--- src/rtl/memc_drain.sv ---
// memc_drain: output-side deskew and tile collector for a DIM x DIM systolic array.
//
// Row i of the array output leaves i cycles after row 0. This block delays row i
// by DIM-1-i enable-qualified stages so that a whole column of C lines up. It
// writes each aligned column into a tile buffer, then returns the tile one row
// per handshake over a valid/ready port.
//
// Ports
//   clk          in   clock
//   rst          in   synchronous, active-high reset
//   en           in   advances the delay lines and capture; 0 freezes input-side state
//   in_vld       in   tags the column element currently on c_in[0]
//   c_in         in   DIM x BITS_C, c_in[i] = row i of the array output
//   cap_ready    out  a tile buffer is free for capture
//   out_valid    out  out_row holds a valid C row
//   out_ready    in   consumer accepts out_row
//   out_row      out  DIM x BITS_C, out_row[c] = C[out_row_idx][c]
//   out_row_idx  out  index of the row on out_row
//   tile_done    out  1-cycle pulse on the handshake of row DIM-1
//   ovf          out  sticky: an aligned column arrived with no free buffer
//
// Build option
//   MEMC_DRAIN_DBUF_EN  two ping-pong tile buffers; capture fills one while the
//                       other drains. Without it a single buffer is used and
//                       cap_ready stays low for the whole drain.
//
// State per buffer
//   state   | meaning
//   S_CAP   | buffer free, accepting aligned columns
//   S_DRAIN | buffer full, rows being returned to the consumer

module memc_drain #(
  parameter int BITS_C = 24,
  parameter int DIM    = 8
) (
  input  logic                       clk,
  input  logic                       rst,
  input  logic                       en,
  input  logic                       in_vld,
  input  logic [DIM-1:0][BITS_C-1:0] c_in,
  output logic                       cap_ready,
  output logic                       out_valid,
  input  logic                       out_ready,
  output logic [DIM-1:0][BITS_C-1:0] out_row,
  output logic [$clog2(DIM)-1:0]     out_row_idx,
  output logic                       tile_done,
  output logic                       ovf
);

  localparam int CW = $clog2(DIM);
  localparam logic [CW-1:0] LAST = CW'(DIM-1);

  typedef enum logic {
    S_CAP   = 1'b0,
    S_DRAIN = 1'b1
  } state_e;

  typedef logic [DIM-1:0][BITS_C-1:0] row_t;

  logic wr_sel;
  logic rd_sel;

`ifdef MEMC_DRAIN_DBUF_EN
  localparam int NBUF = 2;
  logic wr_sel_q;
  logic rd_sel_q;
  assign wr_sel = wr_sel_q;
  assign rd_sel = rd_sel_q;
`else
  localparam int NBUF = 1;
  assign wr_sel = 1'b0;
  assign rd_sel = 1'b0;
`endif

  // ---------------------------------------------------------------------------
  // Deskew: row i gets DIM-1-i stages; the last row needs none.
  // ---------------------------------------------------------------------------
  row_t           aligned;
  logic [DIM-2:0] vld_q;
  logic           avld;

  always_ff @(posedge clk) begin
    if (rst) begin
      vld_q <= '0;
    end else if (en) begin
      vld_q[0] <= in_vld;
      for (int k = 1; k < DIM-1; k++) begin
        vld_q[k] <= vld_q[k-1];
      end
    end
  end

  assign avld = vld_q[DIM-2];

  for (genvar i = 0; i < DIM-1; i++) begin : g_dly
    localparam int L = DIM-1-i;
    logic [L-1:0][BITS_C-1:0] sh_q;

    always_ff @(posedge clk) begin
      if (rst) begin
        sh_q <= '0;
      end else if (en) begin
        sh_q[0] <= c_in[i];
        for (int k = 1; k < L; k++) begin
          sh_q[k] <= sh_q[k-1];
        end
      end
    end

    assign aligned[i] = sh_q[L-1];
  end

  assign aligned[DIM-1] = c_in[DIM-1];

  // ---------------------------------------------------------------------------
  // Tile buffers and per-buffer FSM
  // ---------------------------------------------------------------------------
  state_e          st_q [NBUF];
  row_t            buf_q [NBUF][DIM];
  logic [CW-1:0]   col_cnt_q;
  logic [CW-1:0]   row_cnt_q;
  logic            ovf_q;

  logic cap_fire;
  logic cap_drop;
  logic hs;

  // The write pointer always targets the buffer that was not filled most
  // recently, and drains happen oldest-first, so if that buffer is busy the
  // other one is busy too: checking only st_q[wr_sel] is enough.
  assign cap_fire = avld & en & (st_q[wr_sel] == S_CAP);
  assign cap_drop = avld & en & (st_q[wr_sel] != S_CAP);

  assign out_valid = (st_q[rd_sel] == S_DRAIN);
  assign hs        = out_valid & out_ready;
  assign tile_done = hs & (row_cnt_q == LAST);

`ifdef MEMC_DRAIN_DBUF_EN
  assign cap_ready = (st_q[0] == S_CAP) | (st_q[1] == S_CAP);
`else
  assign cap_ready = (st_q[0] == S_CAP);
`endif

  // Buffers are not reset; the gate on out_valid keeps stale contents off
  // the output, and a discarded partial tile is simply overwritten.
  assign out_row     = out_valid ? buf_q[rd_sel][row_cnt_q] : '0;
  assign out_row_idx = row_cnt_q;
  assign ovf         = ovf_q;

  always_ff @(posedge clk) begin
    if (cap_fire) begin
      for (int r = 0; r < DIM; r++) begin
        buf_q[wr_sel][r][col_cnt_q] <= aligned[r];
      end
    end
  end

  always_ff @(posedge clk) begin
    if (rst) begin
      for (int b = 0; b < NBUF; b++) begin
        st_q[b] <= S_CAP;
      end
      col_cnt_q <= '0;
      row_cnt_q <= '0;
      ovf_q     <= 1'b0;
`ifdef MEMC_DRAIN_DBUF_EN
      wr_sel_q  <= 1'b0;
      rd_sel_q  <= 1'b0;
`endif
    end else begin
      if (cap_fire) begin
        if (col_cnt_q == LAST) begin
          st_q[wr_sel] <= S_DRAIN;
          col_cnt_q    <= '0;
`ifdef MEMC_DRAIN_DBUF_EN
          wr_sel_q     <= ~wr_sel_q;
`endif
        end else begin
          col_cnt_q <= col_cnt_q + CW'(1);
        end
      end

      // Dropped column: col_cnt_q is deliberately left alone.
      if (cap_drop) begin
        ovf_q <= 1'b1;
      end

      // cap_fire needs its buffer in S_CAP and hs needs its buffer in
      // S_DRAIN, so the two st_q writes never target the same entry.
      if (hs) begin
        if (row_cnt_q == LAST) begin
          st_q[rd_sel] <= S_CAP;
          row_cnt_q    <= '0;
`ifdef MEMC_DRAIN_DBUF_EN
          rd_sel_q     <= ~rd_sel_q;
`endif
        end else begin
          row_cnt_q <= row_cnt_q + CW'(1);
        end
      end
    end
  end

endmodule
--- config.mk ---
export PLATFORM = asap7
export DESIGN_NAME = memc_drain
export DESIGN_NICKNAME = d
export VERILOG_FILES = /design/src/rtl/memc_drain.sv
export SDC_FILE = /design/constraint.sdc
export NUM_CORES = 2
export LEC_CHECK = 0
export BUFFER_PORTS_ARGS = -buffer_cell BUFx2_ASAP7_75t_R
export CAP_MARGIN = 15
export CORE_MARGIN = 1.5
export CORE_UTILIZATION = 56
export CORNER = WC
export DETAILED_ROUTE_END_ITERATION = 7
export PLACE_DENSITY = 0.8
export SETUP_SLACK_MARGIN = 2.0
export SYNTH_ARGS = -nofsm -noshare
export SYNTH_HDL_FRONTEND = slang
export SYNTH_SLANG_ARGS = --single-unit
--- constraint.sdc ---
# times in ps, capacitances in fF
create_clock -name clk -period 500 [get_ports clk]
set_clock_uncertainty 20 [all_clocks]
set_input_delay 50 -clock clk [delete_from_list [all_inputs] [get_ports clk]]
set_output_delay 50 -clock clk [all_outputs]
set_load 3 [all_outputs]
Word-level counts from Yosys, hierarchy flattened
Memories as Yosys holds them, arrays and structs flattened.
Cells that the tools add are included.
W data, S select, Z words.
{"block": "op_classes", "n_addsub": 2, "multipliers": 0, "div_mod_pow": 0, "order_cmp": 3, "eq_ne": 2, "shift": 0, "muxes": 24, "n_bitwise": 8, "n_reduce_logical": 3}
{"operator": "$mux W192", "count": 4}
{"operator": "$bmux W192 S3", "count": 1}
{"operator": "$demux W24 S3", "count": 1}
{"operator": "$mux W24", "count": 1}
{"operator": "$mux W1", "count": 15}
{"operator": "$add A3 B1 Y3 const B", "count": 2}
{"operator": "$eq A3 B3 Y1 const B", "count": 2}
{"operator": "$mux W3", "count": 2}
{"operator": "$and A1 B1 Y1", "count": 5}
{"operator": "$ge A4 B4 Y1 const B", "count": 1}
{"operator": "$lt A3 B4 Y1 const B", "count": 1}
{"operator": "$not A3 Y4", "count": 1}
{"operator": "$ge A3 B1 Y1 const B", "count": 1}
{"operator": "$not A1 Y1", "count": 2}
{"operator": "$reduce_or A1 Y1", "count": 2}
{"operator": "$logic_and A1 B1 Y1", "count": 1}
{"block": "totals", "reg_bits": 686, "latch_bits": 0, "mem_bits_rw": 1537, "mem_bits_ro": 0, "input_bits": 197, "out_inout_bits": 199, "wordCells": 76, "n_memories": 2}
{"name": "buf_q", "words": 1, "word_bits": 1536, "rd": 1, "rd_clocked_by_memory_dff": 0, "write_ports": 8, "line": "119", "source": "row_t buf_q [NBUF][DIM];"}
{"name": "st_q", "words": 1, "word_bits": 1, "rd": 2, "rd_clocked_by_memory_dff": 0, "write_ports": 1, "line": "118", "source": "state_e st_q [NBUF];"}

Longest topological paths before layout
An unclocked memory read counts as a cell.
{"block": "logic_depth", "depth_word": 9, "depth_mapped": 8, "ltp_nobuf": 4}

Worst setup path after synthesis
No wires, ideal clock.
{"block": "synth_path", "path_kind": "register -> output", "from": "memory st_q[0] (netlist name)", "to": "output port out_row[182] (netlist name)", "arrival_ps": 384.0, "required_ps": 430.0, "path_slack_ps": 46.0, "path_stages_with_launch": 6, "path_buffers": 3, "path_cell_list": "DFFHQNx1 > BUFx3 > INVx1 > BUFx2 > BUFx2 > AND3x1"}
{"item": "start: declaration", "line": "118"}
{"item": "end: declaration", "line": "44", "source": "output logic [DIM-1:0][BITS_C-1:0] out_row,"}

==> results.txt <==
- The flow ran to the end, but the final reports show violations.
* Violations in the final reports: setup timing
- Final worst-path setup slack: -208.6 ps
* Net count after synthesis: 11.46k
- Power spread over the standard cell area amounts to 6037 nW/um^2.
- Endpoint of the worst-slack reg-to-reg timing path: buf_q[0][992]
* Register-to-Register Setup Slack: -14 ps
- Tightest Pin Transition: 308.7 ps
* Area share of the largest cell type after synthesis: 43.96%
- Initial core utilization: 56.33%
- TritonCTS created 117 clock buffers.
- The first global-routing pass estimated 58110 um of wire.
- Y dimension of the die: 54.31 um
- The worst pin sits at a relative slew slack of 3.521%.
- I/O pin count: 396
- Average size of a mapped cell: 0.1309 sq um
* Buffering stage count on the worst path with inverters included: 4
* Maximum buffer depth of the clock tree: 3
* Launch point of the worst hold path: c_in[68]
- Clock Root Buffer: BUFx16f
- The net count of the finished layout is 11.55k.
- Global routing used 16.20% of the available tracks.
* First DRT Iteration DRCs: 3167
* Clock transition at the register clock pins on the worst setup and hold paths after CTS: 26 ps
* Share of cells above drive strength 1: 40.04%
* Worst path depth: 8
- The worst register-to-register path begins at col_cnt_q[2].
- Total power of the final layout: 9.553 mW
* Final core occ: 60.45%
* Arrival @ worst endpoint: 639 ps
- Setup violations remaining at the end of the flow were counted as 295.
* Flip-flop cell with the highest count after synthesis: DFFHQNx1
* Total congestion overflow after global routing: 0
- Total via count in the routed design: 103.9k
* Leakage power total: 22630 nW
- The floorplan step set the die width to 54.31 um.
- Number of flip-flops and latches in the synthesized netlist: 2223
- Category of the worst setup path launch point: flip-flop
* Wirelength, routed: 42000 um
* Number of unique standard cell types used by synthesis: 31
- From synthesis to final layout, the design area changed by 7.311%.
- In this run the remaining antenna-violating nets after routing total 0.
- Cell chain of the critical path: BUFx12f, BUFx12f, BUFx6f, AND2x2, AO21x1, AOI22x1, AND3x1, BUFx2
- STA classifies the critical path endpoint as an output port.
- Across the run, the number of max-cap violations was 0.
- Yosys Warn Count: 1
* Max stage delay on crit path: 121 ps
* Commonest cells in the netlist: 2223 x DFFHQNx1, 1417 x BUFx2, 1228 x AND2x2
* Detailed-route wire length per cell: 3.494 um
- Fraction of registers with async set or reset after synthesis: 0%
- On the critical path, the stage with the largest delay is an instance of DFFHQNx3.
- The worst setup path is of the flip-flop to output port kind.
- After synthesis, flip-flops and latches occupy 43.96% of the total area.
* Critical path data required time: 430 ps
- Length of the first detailed-routing pass in iterations: 6
- TritonCTS built the clock tree.
- In this run the core area contains 189 standard-cell rows.
* RSZ-0062 raised after global routing: yes
- Cell occurring most often along the worst timing path: BUFx12f
- Biggest area contributors in the synthesized netlist: DFFHQNx1 44%, AOI21x1 9.1%, OA211x2 8.4%, AND2x2 7.3%, NAND2x1 7.1%
* R2R depth: 6
* CP Max Fanout: 20
* Number of placed instances, taps included: 11.02k
- Post-route setup TNS: -37795 ps
* Maximum VDD drop: 3.969 mV
* Routability Congestion: 0.6381
* Drt drc: 0
- The repair_antennas step left the layout with diodes totalling 0.
- Final slew viol count: 0
- Floorplan Core Area: 2618 sq um
* Maximum number of pins on one net before global-route repair: 97
* Launch point of the worst path: out_row_idx[0]
- Share of the clock period used by the worst path: 141.7%
* Sum of net half-perimeters after detailed placement: 29270 um
- Library cell with the largest summed area after synthesis: DFFHQNx1
- Derived from the worst setup path, the maximum achievable clock frequency is 1411 MHz.
- Total Die Area: 2950 sq um
* CP delay by family, top: buffers and inverters
* Synthesized netlist cell count: 11.27k
- Number of levels the H-tree was split into: 3
- Skew-Pair Late Insertion Delay: 151 ps
* Time the worst path needs with I/O delays and setup: 708.6 ps
- Post-route non-filler standard cell count: 12.02k
- Class of the tightest hold or removal check: input pin to flip-flop
- Count of input and output buffers: 395
- Post-Syn Area: 1475 sq um
- Via count of the first global-routing pass: 89.44k
- Final Hold Fails: 0
* Number of vias per cell after detailed routing: 8.644
* Number of sinks on the clock net: 2223
* Count leader, synth: DFFHQNx1
* Capture point of the worst path: out_row[87]
-- area by class of cell --
cell class	count	area [sq um]
timing repair buffer	1737	159.6
fill	12060	1035
tap	569	16.59
sequential	2223	648.3
multi-input combinational	6584	659.0
clock buffer	179	63.51
clock inverter	37	4.534
inverter	687	30.65
timing repair inverter	2	0.2333
-- power by group --
| group | internal, mW | switching, mW | total [mW] |
|---|---|---|---|
| logic | 0.495 | 0.387 | 0.896 |
| registers | 4.61 | 0.281 | 4.90 |
| clock network | 2.26 | 1.49 | 3.76 |
| total | 7.37 | 2.16 | 9.55 |
-- flip-flops by register name, indices dropped and copies added, names as in the netlist --
name / cells
aligned: 144
col_cnt_q: 3
buf_q: 1536
g_dly.sh_q: 528
out_row_idx: 3
ovf: 1
st_q: 1
vld_q: 7
-- cells by family (layout without fill, tap and decap cells) --
kind of cell / after synthesis / in the layout / synth area share [%]
buffers and inverters: 2459 / 2642 / 11.52
xor gates and xnor gates: 2 / 2 / 0.02274
AOI/OAI and AO/OA: 3250 / 3250 / 24.64
DFF: 2223 / 2223 / 43.96
and+or+nand+nor: 3332 / 3332 / 19.86
-- repair_timing --
action	CTS	global route
hold endpoints to repair	378	0
cloned	10	16
setup endpoints to repair	197	263
hold buffers	744	0
resized for setup	175	211
setup buffers	5	4
pin swaps	7	66
-- cell usage in the layout, fill, tap and decap left out, drive strengths merged --
cell type	n
AND2	1229
AND3	701
AND4	5
AND5	4
AO21	649
AOI21	1152
AOI211	1
AOI22	192
BUF	1916
CKINVDC	6
DFFHQN	2223
INV	720
NAND2	1193
NOR2	3
OA21	193
OA211	1063
OR2	1
OR3	194
OR4	2
XNOR2	2
-- worst min-delay path: cells and delay by family --
| family | cells | cell delay [ps] |
|---|---|---|
| AO/OA/AOI/OAI | 1 | 35 |
| buffers and inverters | 4 | 92 |
-- how the worst min path moves through the flow --
stage | endpoint | slack [ps] | cells past startpoint
6_report | g_dly[2].sh_q[20] | 14 | 5
5_1_grt | g_dly[2].sh_q[22] | 7 | 5
4_1_cts | buf_q[0][181] | 0.3 | 5
3_5_place_dp | buf_q[0][1145] | 57 | 1
3_3_place_gp | buf_q[0][1517] | 56 | 1
2_1_floorplan | st_q[0] | 23 | 1
-- metrics by stage --
step	instance area [sq um]	setup slack [ps]	hold WS, ps
global route	1582	-218.6	7.428
global placement	1443	-52.74	56.02
detailed placement	1443	-50.57	56.96
floorplan	1475	46.01	23.00
CTS	1573	-213.1	0.2936
finish	1582	-208.6	14.22
-- routing by layer --
layer / track usage [%] / vias to the layer above / wire (um)
M1: - / 37030 / -
M2: 34.88 / 56720 / 13050
M3: 32.69 / 8947 / 20270
M4: 6.094 / 1139 / 6346
M5: 5.659 / 28 / 2277
M6: 0.008285 / 12 / 17
M7: 0.09097 / - / 34
(Power assumes the default switching activity.)
